<file path="config.mk">
export PLATFORM = ihp-sg13g2
export DESIGN_NAME = i2c_bus_sniffer
export DESIGN_NICKNAME = d
export VERILOG_FILES = /design/src/rtl/i2c_sniff_pkg.sv /design/src/rtl/i2c_sniff_fifo.sv /design/src/rtl/i2c_bus_sniffer.sv
export SDC_FILE = /design/constraint.sdc
export NUM_CORES = 1
export LEC_CHECK = 0
export BUFFER_PORTS_ARGS = -buffer_cell sg13g2_buf_2
export CAP_MARGIN = 5
export CELL_PAD_IN_SITES_DETAIL_PLACEMENT = 1
export CELL_PAD_IN_SITES_GLOBAL_PLACEMENT = 1
export CORE_AREA = 20 20 212 215
export CTS_BUF_LIST = sg13g2_buf_16
export CTS_CLUSTER_SIZE = 6
export DETAILED_ROUTE_END_ITERATION = 8
export DIE_AREA = 0 0 232 235
export PLACE_DENSITY = 0.81
export REMOVE_ABC_BUFFERS = 1
export SLEW_MARGIN = 10
export SYNTH_ARGS = -nofsm -noshare
export SYNTH_HDL_FRONTEND = slang
export SYNTH_SLANG_ARGS = --single-unit
</file>
<file path="constraint.sdc">
create_clock -name clk_50M -period 1.5 [get_ports clk_50M]
set_input_delay 0.225 -clock clk_50M [delete_from_list [all_inputs] [get_ports clk_50M]]
set_output_delay 0.225 -clock clk_50M [all_outputs]
set_load 0.02 [all_outputs]
</file>
<file path="src/rtl/i2c_sniff_pkg.sv">
// Shared types for the passive I2C bus sniffer: event tags, the 11-bit
// event record stored in the FIFO, and the decoder state encoding.
package i2c_sniff_pkg;

    typedef enum logic [1:0] {
        EV_START  = 2'd0,
        EV_STOP   = 2'd1,
        EV_BYTE   = 2'd2,
        EV_RSTART = 2'd3
    } ev_type_e;

    // 'type' is a reserved word, so the tag field is named ev_type.
    typedef struct packed {
        ev_type_e   ev_type;
        logic [7:0] data;
        logic       ack;
    } i2c_ev_t;

    typedef enum logic [1:0] {
        ST_IDLE,
        ST_DATA,
        ST_ACK
    } sniff_state_e;

    function automatic i2c_ev_t mk_ev(input ev_type_e t, input logic [7:0] d, input logic a);
        i2c_ev_t e;
        e.ev_type = t;
        e.data    = d;
        e.ack     = a;
        return e;
    endfunction

endpackage

</file>
<file path="src/rtl/i2c_sniff_fifo.sv">
// Synchronous first-word-fall-through FIFO of i2c_ev_t records.
// Pointers carry one extra wrap bit to tell full from empty.
// A write while full is accepted only when a read happens in the same cycle.
module i2c_sniff_fifo
    import i2c_sniff_pkg::*;
#(
    parameter int unsigned DEPTH = 16
) (
    input  logic    clk_i,
    input  logic    rst_i,
    input  logic    wr_en_i,
    input  i2c_ev_t wr_data_i,
    input  logic    rd_en_i,
    output i2c_ev_t rd_data_o,
    output logic    full_o,
    output logic    empty_o
);

    localparam int unsigned AW = (DEPTH > 1) ? $clog2(DEPTH) : 1;

    logic [AW:0] wr_ptr_q;
    logic [AW:0] rd_ptr_q;
    i2c_ev_t     mem_q [DEPTH];
    logic        wr_fire;
    logic        rd_fire;

    assign empty_o   = (wr_ptr_q == rd_ptr_q);
    assign full_o    = (wr_ptr_q[AW] != rd_ptr_q[AW]) &&
                       (wr_ptr_q[AW-1:0] == rd_ptr_q[AW-1:0]);
    assign wr_fire   = wr_en_i && (!full_o || rd_en_i);
    assign rd_fire   = rd_en_i && !empty_o;
    assign rd_data_o = mem_q[rd_ptr_q[AW-1:0]];

    // Pointer update; both may advance in the same cycle.
    always_ff @(posedge clk_i) begin
        if (rst_i) begin
            wr_ptr_q <= '0;
            rd_ptr_q <= '0;
        end else begin
            if (wr_fire) wr_ptr_q <= wr_ptr_q + 1'b1;
            if (rd_fire) rd_ptr_q <= rd_ptr_q + 1'b1;
        end
    end

    // Storage write; contents need no reset since reads are gated by empty.
    always_ff @(posedge clk_i) begin
        if (wr_fire) mem_q[wr_ptr_q[AW-1:0]] <= wr_data_i;
    end

endmodule

</file>
<file path="src/rtl/i2c_bus_sniffer.sv">
// Passive I2C monitor: synchronises SCL/SDA, optionally glitch-filters them,
// decodes START / repeated START / STOP / data bytes with ACK, and queues
// the events on a valid/ready stream. Never drives the bus.
// Optional feature macro: I2C_SNIFF_GLITCH_FILTER_EN (per-line FILT_LEN filter).
module i2c_bus_sniffer
    import i2c_sniff_pkg::*;
#(
    parameter int unsigned SYNC_STAGES = 2,
    parameter int unsigned FILT_LEN    = 4,
    parameter int unsigned FIFO_DEPTH  = 16
) (
    input  logic       clk_50M,
    input  logic       rst,
    input  logic       SCL,
    input  logic       SDA,
    output logic       ev_valid,
    input  logic       ev_ready,
    output logic [1:0] ev_type,
    output logic [7:0] ev_data,
    output logic       ev_ack,
    output logic       overflow,
    output logic       busy
);

`ifdef I2C_SNIFF_GLITCH_FILTER_EN
    localparam bit FILT_EN = 1'b1;
`else
    localparam bit FILT_EN = 1'b0;
`endif
    localparam int unsigned FILT_STAGES = FILT_EN ? FILT_LEN : 0;
    // Sync chain + filter, plus the line and previous-line registers that must
    // settle before a level difference can be trusted as a bus condition.
    localparam int unsigned ARM_MAX = SYNC_STAGES + FILT_STAGES + 2;
    localparam int unsigned ARM_W   = $clog2(ARM_MAX + 1);

    // Bit 1 = SCL, bit 0 = SDA throughout.
    logic [SYNC_STAGES-1:0] scl_sync_q;
    logic [SYNC_STAGES-1:0] sda_sync_q;
    logic [1:0]             line_sync;
    logic [1:0]             line_filt;
    logic [1:0]             line_q;
    logic [1:0]             line_prev_q;
    logic [ARM_W-1:0]       arm_cnt_q;
    logic                   armed;

    sniff_state_e state_q;
    logic [2:0]   bitcnt_q;
    logic [7:0]   shreg_q;
    logic         busy_q;
    logic         push_q;
    i2c_ev_t      ev_q;
    logic         overflow_q;

    logic    fifo_full;
    logic    fifo_empty;
    logic    pop;
    i2c_ev_t head;

    logic s, sp, d, dp;
    logic start_det, stop_det, rise_det;

    // Metastability synchronisers, preset to the idle (high) bus level.
    always_ff @(posedge clk_50M) begin
        if (rst) begin
            scl_sync_q <= '1;
            sda_sync_q <= '1;
        end else begin
            scl_sync_q <= {scl_sync_q[SYNC_STAGES-2:0], SCL};
            sda_sync_q <= {sda_sync_q[SYNC_STAGES-2:0], SDA};
        end
    end

    assign line_sync = {scl_sync_q[SYNC_STAGES-1], sda_sync_q[SYNC_STAGES-1]};

`ifdef I2C_SNIFF_GLITCH_FILTER_EN
    localparam int unsigned FCW = (FILT_LEN > 1) ? $clog2(FILT_LEN + 1) : 1;

    logic [1:0]     filt_q;
    logic [FCW-1:0] fcnt_q [2];

    // Accept a new level only after FILT_LEN consecutive differing samples.
    always_ff @(posedge clk_50M) begin
        if (rst) begin
            filt_q <= '1;
            for (int unsigned i = 0; i < 2; i++) fcnt_q[i] <= '0;
        end else begin
            for (int unsigned i = 0; i < 2; i++) begin
                if (line_sync[i] == filt_q[i]) begin
                    fcnt_q[i] <= '0;
                end else if (fcnt_q[i] == FCW'(FILT_LEN - 1)) begin
                    filt_q[i] <= line_sync[i];
                    fcnt_q[i] <= '0;
                end else begin
                    fcnt_q[i] <= fcnt_q[i] + 1'b1;
                end
            end
        end
    end

    assign line_filt = filt_q;
`else
    assign line_filt = line_sync;
`endif

    // Current and previous filtered line levels for edge/condition detection.
    always_ff @(posedge clk_50M) begin
        if (rst) begin
            line_q      <= '1;
            line_prev_q <= '1;
        end else begin
            line_q      <= line_filt;
            line_prev_q <= line_q;
        end
    end

    // Arm counter: blocks detection while the preset pipeline flushes.
    always_ff @(posedge clk_50M) begin
        if (rst) begin
            arm_cnt_q <= '0;
        end else if (!armed) begin
            arm_cnt_q <= arm_cnt_q + 1'b1;
        end
    end

    assign armed = (arm_cnt_q == ARM_W'(ARM_MAX));

    assign s  = line_q[1];
    assign d  = line_q[0];
    assign sp = line_prev_q[1];
    assign dp = line_prev_q[0];

    // START/STOP need SCL steady high, so a simultaneous SCL+SDA change is a data change.
    assign start_det = armed && sp && s && dp && !d;
    assign stop_det  = armed && sp && s && !dp && d;
    assign rise_det  = armed && !sp && s;

    // Protocol decoder with registered event push and busy flag.
    always_ff @(posedge clk_50M) begin
        if (rst) begin
            state_q  <= ST_IDLE;
            bitcnt_q <= '0;
            shreg_q  <= '0;
            busy_q   <= 1'b0;
            push_q   <= 1'b0;
            ev_q     <= '0;
        end else begin
            push_q <= 1'b0;
            if (stop_det) begin
                push_q   <= 1'b1;
                ev_q     <= mk_ev(EV_STOP, 8'h00, 1'b0);
                busy_q   <= 1'b0;
                bitcnt_q <= '0;
                state_q  <= ST_IDLE;
            end else if (start_det) begin
                push_q   <= 1'b1;
                ev_q     <= mk_ev((state_q == ST_IDLE) ? EV_START : EV_RSTART, 8'h00, 1'b0);
                busy_q   <= 1'b1;
                bitcnt_q <= '0;
                state_q  <= ST_DATA;
            end else if (rise_det) begin
                case (state_q)
                    ST_DATA: begin
                        shreg_q  <= {shreg_q[6:0], d};
                        bitcnt_q <= bitcnt_q + 1'b1;
                        if (bitcnt_q == 3'd7) state_q <= ST_ACK;
                    end
                    ST_ACK: begin
                        push_q   <= 1'b1;
                        ev_q     <= mk_ev(EV_BYTE, shreg_q, d);
                        bitcnt_q <= '0;
                        state_q  <= ST_DATA;
                    end
                    default: ;
                endcase
            end
        end
    end

    assign pop = ev_valid && ev_ready;

    // Sticky overflow: a push lost because the FIFO was full with no pop.
    always_ff @(posedge clk_50M) begin
        if (rst) begin
            overflow_q <= 1'b0;
        end else if (push_q && fifo_full && !pop) begin
            overflow_q <= 1'b1;
        end
    end

    i2c_sniff_fifo #(
        .DEPTH (FIFO_DEPTH)
    ) u_fifo (
        .clk_i     (clk_50M),
        .rst_i     (rst),
        .wr_en_i   (push_q),
        .wr_data_i (ev_q),
        .rd_en_i   (pop),
        .rd_data_o (head),
        .full_o    (fifo_full),
        .empty_o   (fifo_empty)
    );

    assign ev_valid = !fifo_empty;
    assign ev_type  = ev_valid ? head.ev_type : EV_START;
    assign ev_data  = ev_valid ? head.data    : 8'h00;
    assign ev_ack   = ev_valid ? head.ack     : 1'b0;
    assign overflow = overflow_q;
    assign busy     = busy_q;

endmodule
</file>
==> results of run 1 <==
==> metrics by stage <==
step	std cells	utilization	worst slack [ns]	power [mW]	TNS, ns
after floorplan	915	-	-0.957	8.88	-33.54
after global routing	1100	0.662	-0.107	16.1	-0.899
final	1100	0.662	-0.0297	15.8	-0.0507
after global placement	1039	0.585	0.0765	8.96	0
after CTS	1096	0.656	-0.0432	15.8	-0.278
after detailed placement	1039	0.585	0.0344	8.97	0
==> power breakdown <==
part | switching, mW | internal (mW)
Clock | 2.03 | 4.74
Combinational | 0.310 | 0.444
Sequential | 0.0191 | 8.27
Total | 2.36 | 13.5
==> cell type report <==
| class | count | area, um2 |
|---|---|---|
| Clock buffer | 49 | 2220 |
| Multi-Input combinational cell | 447 | 7170 |
| Sequential cell | 228 | 11200 |
| Tie cell | 228 | 1650 |
| Fill cell | 1938 | 12200 |
| Timing Repair Buffer | 136 | 1650 |
| Inverter | 12 | 65.3 |
==> placed cells by master (no fill, tap or decap), types with 12 or more instances in the layout <==
cell	count
buf_2	34
buf_16	53
tiehi	228
a22oi_1	20
o21ai_1	12
inv_1	12
dfrbpq_1	222
buf_4	15
mux4_1	44
mux2_1	176
or2_1	12
buf_8	21
nand2_1	44
buf_1	62
a21oi_1	38
==> worst max path at each step <==
stage                             from            endpoint  slack [ns]  cells after the start
floorplan                     register          ev_data[3]       -0.96                      4
global placement    u_fifo.rd_ptr_q[2]  u_fifo.mem_q[3][3]        0.08                      6
detailed placement  u_fifo.wr_ptr_q[4]  u_fifo.mem_q[3][3]        0.03                      6
CTS                           register          ev_type[1]       -0.04                      7
global route                  register          ev_data[7]       -0.11                      7
finish                        register          ev_data[7]       -0.03                      7
==> flip-flops by register name (all words and copies together), names as in the netlist, named ones only <==
signal	flops
arm_cnt_q	3
bitcnt_q	3
busy	1
ev_q	11
line_prev_q	2
line_q	2
overflow	1
push_q	1
scl_sync_q	2
sda_sync_q	2
shreg_q	8
state_q	2
u_fifo.mem_q	176
u_fifo.rd_ptr_q	5
u_fifo.wr_ptr_q	5
==> kinds of logic after synthesis <==
| kind of cell | Yosys count | share of synthesized area |
|---|---|---|
| compound gates | 81 | 0.0408 |
| xor+xnor | 10 | 0.00755 |
| buf+inv | 91 | 0.0517 |
| flops | 228 | 0.581 |
| simple gates | 135 | 0.0646 |
| other cells | 1 | 0.000377 |
| mux | 221 | 0.254 |
==> worst max-delay path, cell delays in order (launching register included) <==
cell	delay (ns)
dfrbpq_2	0.20
buf_8	0.10
buf_16	0.09
buf_1	0.09
mux4_1	0.23
a22oi_1	0.12
a21oi_2	0.10
buf_8	0.10
==> timing repair <==
action / 4_1_cts / 5_1_grt
pin swaps: 21 / 13
setup endpoints to repair: 12 / 116
resized for setup: 43 / 28
setup buffers: 8 / 4
==> per-layer routing <==
layer / wire length, um / part of all wire / vias to the layer above
Metal1: - / - / 3437
Metal2: 19700 / 0.56 / 2981
Metal3: 14700 / 0.42 / 76
Metal4: 521 / 0.015 / 0
Metal5: 0 / 0 / -
==> key figures, run 1 <==
STA
  • Final hold violations: 0
  • Hold Slack: 0.137 ns
  • Max Slew Vio Count: 0
  • Max Freq: 654 MHz
  • Post-route minimum period: 1.53 ns
  • Fin worst setup slack: -0.0297 ns
  • Final setup fails: 3
  • Slew headroom: 0.862
  • Fin Clk Skew: 0.00575 ns
  • Slew @ Worst Pin: 0.347 ns
  • Final Cycle Share: 1.02
  • RSZ-0062 raised after global routing: true
  • Pins over their fanout limit: 0

Synth
  • Share of the synthesized area in the top cell type: 0.581
  • Ys Warns: 1
  • Yosys reg bits: 228
  • Top cells by area, synth: dfrbpq_1 (58%), mux2_1 (17%), mux4_1 (8.7%), a21oi_1 (2.2%), buf_8 (1.8%)
  • Average size of a mapped cell: 25.1 um2
  • Mapped Cells: 767
  • Sequential fraction of the synthesis area: 0.581
  • Top post-synthesis cells by count: dfrbpq_1 (228), mux2_1 (177), buf_1 (47)
  • Main synth FF type: dfrbpq_1
  • Post-synth top area cell: dfrbpq_1
  • Most common cell in the netlist: dfrbpq_1
  • Synthesized area: 0.0192 mm2
  • Yosys cell types: 34

Global routing
  • Global Route Metal2 Usage: 0.214
  • Routing usage on Metal4: 0.00137
  • Initial antenna violation count: 0
  • GRT Util Overall: 0.0839
  • Grt Metal3 use: 0.131
  • Global-route wire length before repair: 52.5 mm
  • Total grt overflow: 0
  • Largest net degree at the start of global routing: 9
  • Number of global-route vias before repair: 7144
  • Busiest grt layer: Metal2

Place
  • Post-DP HPWL: 24.6 mm
  • PortBufs: 18
  • RePlAce Congestion: 0.469
  • Cell Area, Placed: 0.0212 mm2

Routing
  • Total Routed Length: 34.9 mm
  • Final ANT Viol Nets: 0
  • Vias after detailed routing: 6494
  • Vias per cell: 5.90
  • DR pass1 iterations: 5
  • DR DRC count: 0
  • Wire per inst: 31.7 um
  • DRT iter0 DRCs: 294

Die
  • Die area: 0.0545 mm2
  • # rows: 50
  • Die Ht: 235 um
  • DIE WIDTH: 232 um
  • Tap cells: 0
  • Starting Density: 0.531
  • Num ports: 19
  • Floorplan Core Area: 0.0362 mm2

Hold path
  • Hold EP: scl_sync_q[0]
  • Worst hold path cell count: 2
  • Hold_sp: SCL
  • Type of the most critical hold path: input port to register

Final layout
  • Area Overhead vs Synth: 24.5%
  • Final nets: 1105
  • Antenna diode count: 0
  • Share of cells above drive strength 1: 0.142
  • Final Cell Area: 0.0240 mm2

Worst setup path
  • CP max FO: 8
  • Reg2reg path depth: 9
  • CP arrival: 1.30 ns
  • CP Launch Type: register
  • Reg-to-Reg End: u_fifo.mem_q[1][10]
  • Flop2flop setup slack: 0.07 ns
  • Kind of critical path: register to output pin
  • Worst EP required: 1.27 ns
  • FF-to-FF Start: u_fifo.wr_ptr_q[2]
  • Crit end category: output pin

Clock network
  • Clk root buf: buf_16
  • Worst-path clk slew: 0.02 ns
  • H-tree depth: 3
  • CTS tree: done
  • Hold Buf Count CTS: 0
  • Cts bufs inserted: 47
  • Clock latency on the worst-skew pair: 0.26 ns
  • Clock tree buffer depth: 3
  • CTS sink count: 228

Run status
  • Failing checks: setup timing
  • Status: complete, but fails checks

Pwr
  • Leak: 842 nW
  • PD cells: 660 mW/mm2
  • Peak VDD IR: 13.2 mV

Flow run
  • Max-Cap Viols: 0
No activity file was read; power rests on OpenSTA's default activity.
==> run 2, diff against run 1 <==
--- a/config.mk
+++ b/config.mk
@@ -15,6 +15,7 @@
 export DETAILED_ROUTE_END_ITERATION = 8
 export DIE_AREA = 0 0 232 235
 export PLACE_DENSITY = 0.81
+export RECOVER_POWER = 25
 export REMOVE_ABC_BUFFERS = 1
 export SLEW_MARGIN = 10
 export SYNTH_ARGS = -nofsm -noshare
==> run 2 against run 1 <==
Clock skew barely moved; sequential share of layout area grew 0.060 points; the flow still finishes with violations (setup timing); non-clock buffer count is the same; flip-flop and latch count is the same.
==> key figures, run 2 (synthesized netlist as in run 1, its figures left out) <==
Worst setup path
  • CP max FO: 8 (unchanged)
  • Kind of critical path: register to output pin
  • Crit path max-delay cell type: mux4_1
  • Buf/Inv on CP: 4 (unchanged)
  • Worst path max stage delay: 0.23 ns (about the same)
  • Worst EP required: 1.27 ns (about the same)
  • Crit-path leading delay family: buffers and inverters
  • Most common cell on crit path: buf_8
  • Worst-path cell chain: buf_8 > buf_16 > buf_1 > mux4_1 > a22oi_1 > a21oi_2 > buf_8
  • CP arrival: 1.30 ns (about the same)
  • CP Launch Type: register
  • Crit end category: output pin

Routing
  • Final ANT Viol Nets: 0 (unchanged)
  • Wire per inst: 31.7 um (about the same)
  • Total Routed Length: 34.9 mm (about the same)
  • Vias per cell: 5.90 (about the same)
  • Metal3 wire len: 14.7 mm (-0.14%)
  • Metal4 wire len: 798 um (+53%)
  • Routed Metal2 length: 19.4 mm (-1.4%)
  • DR DRC count: 0 (unchanged)
  • DRT iter0 DRCs: 289 (-1.7%)
  • Vias after detailed routing: 6490 (-0.062%)
  • DR pass1 iterations: 4 (-1)

Die
  • Num ports: 19 (unchanged)
  • Floorplan Core Area: 0.0362 mm2 (unchanged)
  • Tap cells: 0 (unchanged)
  • Die area: 0.0545 mm2 (unchanged)
  • Die Ht: 235 um (unchanged)
  • # rows: 50 (unchanged)
  • DIE WIDTH: 232 um (unchanged)
  • Starting Density: 0.531 (unchanged)

Place
  • Cell Area, Placed: 0.0212 mm2 (unchanged)
  • RePlAce Congestion: 0.469 (unchanged)
  • Post-DP HPWL: 24.6 mm (unchanged)
  • Setup Slack @ Placement: 0.0344 ns (unchanged)
  • PortBufs: 18 (unchanged)

Hold path
  • Type of the most critical hold path: input port to register

Pwr
  • Sequential power share: 0.524 (about the same)
  • Clock network power share: 0.428 (about the same)
  • Peak VDD IR: 13.2 mV (about the same)
  • PD cells: 661 mW/mm2 (about the same)
  • Cell internal pwr: 13.4 mW (about the same)
  • Net Sw Frac: 0.149 (about the same)
  • Leak: 844 nW (+0.23%)
  • Final Power: 15.8 mW (about the same)
  • Combinational Power Share: 0.047 (about the same)
  • Net Sw Power: 2.36 mW (about the same)

Run status
  • Failing checks: setup timing
  • Status: complete, but fails checks

STA
  • Fin worst setup slack: -0.0298 ns (-0.000141 ns)
  • Final Cycle Share: 1.02 (about the same)
  • Post-route minimum period: 1.53 ns (+0.000141 ns)
  • Slew headroom: 0.862 (about the same)
  • Final hold violations: 0 (unchanged)
  • Max Slew Vio Count: 0 (unchanged)
  • RSZ-0062 raised after global routing: true
  • Final setup fails: 9 (+6)
  • Slew @ Worst Pin: 0.347 ns (-0.000513 ns)
  • Fin Clk Skew: 0.00570 ns (-0.0000499 ns)
  • Max Freq: 654 MHz (about the same)
  • Hold Slack: 0.137 ns (+0.0000510 ns)
  • Pins over their fanout limit: 0 (unchanged)

Clock network
  • Clock tree buffer depth: 3 (unchanged)
  • CTS sink count: 228 (unchanged)
  • Hold Buf Count CTS: 0 (unchanged)
  • Cts bufs inserted: 47 (unchanged)
  • H-tree depth: 3 (unchanged)
  • Clock latency on the worst-skew pair: 0.26 ns (about the same)
  • CTS tree: done
  • Clk root buf: buf_16
  • Worst-path clk slew: 0.02 ns (about the same)

Global routing
  • Initial antenna violation count: 0 (unchanged)
  • Grt Metal3 use: 0.131 (unchanged)
  • GRT Util Overall: 0.0839 (unchanged)
  • Number of global-route vias before repair: 7144 (unchanged)
  • Global Route Metal2 Usage: 0.214 (unchanged)
  • Total grt overflow: 0 (unchanged)
  • Busiest grt layer: Metal2
  • Largest net degree at the start of global routing: 9 (unchanged)
  • Global-route wire length before repair: 52.5 mm (unchanged)
  • Routing usage on Metal4: 0.00137 (unchanged)

Final layout
  • Storage cell area: 0.0112 mm2 (unchanged)
  • Max FFs per register: 176 (unchanged)
  • Final Cell Area: 0.0239 mm2 (-0.13%)
  • Final nets: 1105 (unchanged)
  • Filler cells: 1938 (unchanged)
  • Fin util: 0.661 (-0.000852)
  • Antenna diode count: 0 (unchanged)
  • Commonest non-fill, non-tap cell in the layout: tiehi
  • Area Overhead vs Synth: 24.4%
  • Highest-count cells in the layout ignoring fill and taps: tiehi (228), dfrbpq_1 (222), mux2_1 (176)
  • Share of cells above drive strength 1: 0.133 (-0.00909)
  • Footprint of the multi-input gates: 0.00716 mm2 (-0.20%)

Flow run
  • Max-Cap Viols: 0 (unchanged)
run 2: changes by cell type in the layout (fill, tap and decap cells not counted):
cell | before | now
buf_2 | 34 | 29
buf_4 | 15 | 14
nor3_2 | 8 | 7
nand2_2 | 1 | 0
buf_1 | 62 | 68
and2_1 | 3 | 5
and2_2 | 3 | 1
nor3_1 | 6 | 7
nand2_1 | 44 | 45
run 2: path summary, 6_finish.rpt:
kind | to | depth (start not counted) | slack, ns | start
worst max-delay path | ev_data[7] | 7 | -0.03 | register
worst min-delay path | scl_sync_q[0] | 2 | 0.14 | SCL
worst max register to register | u_fifo.mem_q[8][10] | 9 | -0.02 | u_fifo.wr_ptr_q[2]
worst min register to register | scl_sync_q[1] | 1 | 0.28 | scl_sync_q[0]
run 2: power by group through the flow:
stage               clock [mW]  sequential (mW)  combinational, mW
CTS                       6.82             8.29              0.716
global route              7.06             8.29              0.792
detailed placement           0             8.34              0.628
finish                    6.77             8.29              0.749
global placement             0             8.34              0.623
floorplan                    0             8.40              0.478
run 2: layout make-up:
| class | instances | area share |
|---|---|---|
| multi-input cells | 447 | 0.299 |
| inverters | 12 | 0.00273 |
| repair buffers | 136 | 0.0684 |
| clock buffers | 49 | 0.0929 |
| flip-flops and latches | 228 | 0.467 |
| tie cells | 228 | 0.0692 |
run 2: timing repair:
item | in CTS | in global routing
pin swaps | 21 | 13
hold endpoints to repair | 0 | 0
resized for setup | 43 | 28
setup buffers | 8 | 4
endpoints found under the setup margin | 12 | 116
run 2: layer usage:
layer,up-vias,part of all wire
Metal5,-,0.00040
Metal4,2,0.023
Metal3,97,0.42
Metal2,2956,0.56
Metal1,3435,-
run 2: through the flow:
stage | setup TNS, ns | instances
after global placement | 0 | 1039
after CTS | -0.278 | 1096
final | -0.122 | 1100
after detailed placement | 0 | 1039
after global routing | -3.58 | 1100
after floorplan | -33.54 | 915
==> run 3, diff against run 2 <==
--- a/config.mk
+++ b/config.mk
@@ -5,15 +5,16 @@
 export SDC_FILE = /design/constraint.sdc
 export NUM_CORES = 1
 export LEC_CHECK = 0
+export ABC_AREA = 1
 export BUFFER_PORTS_ARGS = -buffer_cell sg13g2_buf_2
 export CAP_MARGIN = 5
 export CELL_PAD_IN_SITES_DETAIL_PLACEMENT = 1
 export CELL_PAD_IN_SITES_GLOBAL_PLACEMENT = 1
-export CORE_AREA = 20 20 212 215
+export CORE_AREA = 22 22 259 215
 export CTS_BUF_LIST = sg13g2_buf_16
 export CTS_CLUSTER_SIZE = 6
 export DETAILED_ROUTE_END_ITERATION = 8
-export DIE_AREA = 0 0 232 235
+export DIE_AREA = 0 0 281 237
 export PLACE_DENSITY = 0.81
 export RECOVER_POWER = 25
 export REMOVE_ABC_BUFFERS = 1
==> run 3 against run 2 <==
Utilization decreased by 5.0 points; cell area increased by 14%; largest cell class unchanged; synthesized area increased by 15%; the flow still finishes with violations (setup timing); final cell count increased by 70%; critical path depth increased by 1.
==> key figures, run 3 <==
Run status
  • Status: complete, but fails checks
  • Failing checks: setup timing

STA
  • Pins over their fanout limit: 0 (unchanged)
  • Max Slew Vio Count: 0 (unchanged)
  • Final setup fails: 25 (+16)
  • Max Freq: 596 MHz (-8.8%)
  • Fin Clk Skew: 0.00561 ns (-0.0000860 ns)
  • Fin worst setup slack: -0.177 ns (-0.147 ns)
  • Hold Slack: 0.129 ns (-0.00772 ns)
  • Final Cycle Share: 1.12 (+0.0983)
  • RSZ-0062 raised after global routing: true
  • Slew headroom: 0.857 (-0.00434)
  • Post-route minimum period: 1.68 ns (+0.147 ns)
  • Slew @ Worst Pin: 0.358 ns (+0.0109 ns)
  • Final hold violations: 0 (unchanged)

Global routing
  • Total grt overflow: 0 (unchanged)
  • Number of global-route vias before repair: 11.3k (+59%)
  • Global-route wire length before repair: 81.3 mm (+55%)
  • Initial antenna violation count: 0 (unchanged)
  • Largest net degree at the start of global routing: 9 (unchanged)
  • GRT Util Overall: 0.105 (+0.0208)

Clock network
  • CTS tree: done
  • Clk root buf: buf_16
  • Cts bufs inserted: 47 (unchanged)
  • H-tree depth: 3 (unchanged)
  • CTS sink count: 228 (unchanged)
  • Worst-path clk slew: 0.02 ns (about the same)
  • Clock latency on the worst-skew pair: 0.26 ns (about the same)
  • Clock tree buffer depth: 3 (unchanged)
  • Hold Buf Count CTS: 0 (unchanged)

Synth
  • Top post-synthesis cells by count: nand2_1 (292), nand3_1 (278), dfrbpq_1 (228)
  • Yosys cell types: 24 (-29%)
  • Yosys reg bits: 228 (unchanged)
  • Most common cell in the netlist: nand2_1
  • Share of the synthesized area in the top cell type: 0.505 (-0.0758)
  • Post-synth top area cell: dfrbpq_1
  • Ys Warns: 1 (unchanged)
  • Main synth FF type: dfrbpq_1
  • Sequential fraction of the synthesis area: 0.505 (-0.0758)
  • Synthesized area: 0.0221 mm2 (+15%)
  • Average size of a mapped cell: 15.2 um2 (-39%)
  • Mapped Cells: 1452 (+89%)
  • Top cells by area, synth: dfrbpq_1 (51%), nand3_1 (11%), nand2_1 (9.6%), nand2_2 (8.2%), a21oi_1 (3.4%)

Worst setup path
  • Worst path max stage delay: 0.23 ns (about the same)
  • CP Depth: 8 (+1)
  • Reg2reg path depth: 11 (+2)
  • Crit end category: output pin
  • Worst-path cell chain: buf_4 > buf_2 > a21oi_1 > o21ai_1 > nand3_1 > nand3_1 > and3_1 > buf_8
  • Kind of critical path: register to output pin
  • Crit-path leading delay family: simple AND/OR/NAND/NOR gates
  • FF-to-FF Start: u_fifo.rd_ptr_q[2]
  • CP Launch Type: register
  • Most common cell on crit path: nand3_1
  • Crit path max-delay cell type: dfrbpq_2
  • Buf/Inv on CP: 3 (-1)
  • CP max FO: 8 (unchanged)
  • Worst EP required: 1.27 ns (about the same)
  • CP arrival: 1.45 ns (+0.15 ns)

Pwr
  • Leak: 1050 nW (+25%)
  • PD cells: 557 mW/mm2 (-16%)
  • Peak VDD IR: 16.3 mV (+23%)

Die
  • # rows: 50 (unchanged)
  • DIE WIDTH: 281 um (+21%)
  • Num ports: 19 (unchanged)
  • Floorplan Core Area: 0.0447 mm2 (+24%)
  • Tap cells: 0 (unchanged)
  • Die area: 0.0666 mm2 (+22%)
  • Die Ht: 237 um (+0.85%)
  • Starting Density: 0.495 (-0.0368)

Place
  • Setup Slack @ Placement: -0.0329 ns (-0.0672 ns)
  • Placed Cells: 1779 (+71%)
  • PortBufs: 18 (unchanged)
  • RePlAce Congestion: 0.474 (+1.2%)
  • Post-DP HPWL: 39.8 mm (+62%)

Final layout
  • Highest-count cells in the layout ignoring fill and taps: nand2_1 (293), nand3_1 (278), tiehi (228)
  • Fin cells: 1868 (+70%)
  • Commonest non-fill, non-tap cell in the layout: nand2_1
  • Area Overhead vs Synth: 23.5%
  • Filler cells: 2989 (+54%)
  • Fin util: 0.611 (-0.0498)
  • Share of cells above drive strength 1: 0.189 (+0.0562)
  • Antenna diode count: 0 (unchanged)
  • Final nets: 1873 (+70%)
  • Max FFs per register: 176 (unchanged)

Routing
  • Vias after detailed routing: 10.8k (+67%)
  • Total Routed Length: 54.9 mm (+57%)
  • DR pass1 iterations: 4 (unchanged)
  • Final ANT Viol Nets: 0 (unchanged)
  • DRT iter0 DRCs: 679 (+130%)
  • Wire per inst: 29.4 um (-7.3%)
  • DR DRC count: 0 (unchanged)
  • Vias per cell: 5.80 (-1.7%)

Flow run
  • Max-Cap Viols: 0 (unchanged)

Hold path
  • Worst hold path cell count: 2 (unchanged)
  • Type of the most critical hold path: input port to register
  • Hold_sp: SCL
[run 3: changes by cell type in the layout (fill, tap and decap cells not counted), moves of 41 or more]
cell	previous run	this run
mux2_1	176	0
a21oi_1	38	79
o21ai_1	12	74
buf_1	68	159
mux4_1	44	0
nand2_2	0	166
inv_1	12	88
nand2_1	45	293
nand3_1	7	278
[run 3: final cells by class]
cell class                 instances  area (um2)  area share
timing repair buffer             268        2800       0.102
clock buffer                      49        2220      0.0813
inverter                          96         537      0.0197
multi-input combinational        999        8930       0.327
sequential                       228       11200       0.409
tie                              228        1650      0.0606
[run 3: worst paths after layout]
path,end,slack (ns)
hold / removal,scl_sync_q[0],0.13
setup / recovery,ev_ack,-0.18
hold reg to reg,scl_sync_q[1],0.27
setup reg to reg,u_fifo.mem_q[12][10],-0.05
[run 3: timing repair]
item                       in CTS  in global routing
pin swaps                       9                 27
setup buffers                   7                 36
gates resized for setup        33                 49
setup endpoints to repair      13                148
[run 3: through the flow]
| stage | power, mW | TNS [ns] | area (um2) |
|---|---|---|---|
| global placement | 8.41 | -0.0172 | 24400 |
| detailed placement | 8.42 | -0.142 | 24400 |
| CTS | 15.2 | -1.48 | 26800 |
| finish | 15.2 | -1.73 | 27300 |
| floorplan | 8.39 | -124.08 | 22300 |
| global route | 15.5 | -10.69 | 27300 |
[run 3: worst reg2reg max path, stage by stage, from the launching register on]
cell	delay (ns)
dfrbpq_1	0.21
xnor2_1	0.11
nand2_1	0.11
nor2_2	0.09
buf_1	0.08
nand2_2	0.10
buf_2	0.15
buf_1	0.14
nand4_1	0.10
buf_1	0.19
nand2_1	0.09
nand2_1	0.06
[run 3: logic make-up after synthesis]
group	synth area share
simple gates	0.333
flops	0.505
xor+xnor	0.00591
compound gates	0.0640
other cells	0.000328
buf+inv	0.0920
[run 3: power by group]
group          switching, mW  internal (mW)
registers            0.00716           8.24
clock network           2.11           4.74
logic                  0.106         0.0208
total                   2.22           13.0
[run 3: metal layers]
| layer | track usage | wire length [um] |
|---|---|---|
| Metal2 | 0.262 | 29000 |
| Metal3 | 0.164 | 23800 |
| Metal5 | 0 | 0 |
| Metal4 | 0.00469 | 2060 |
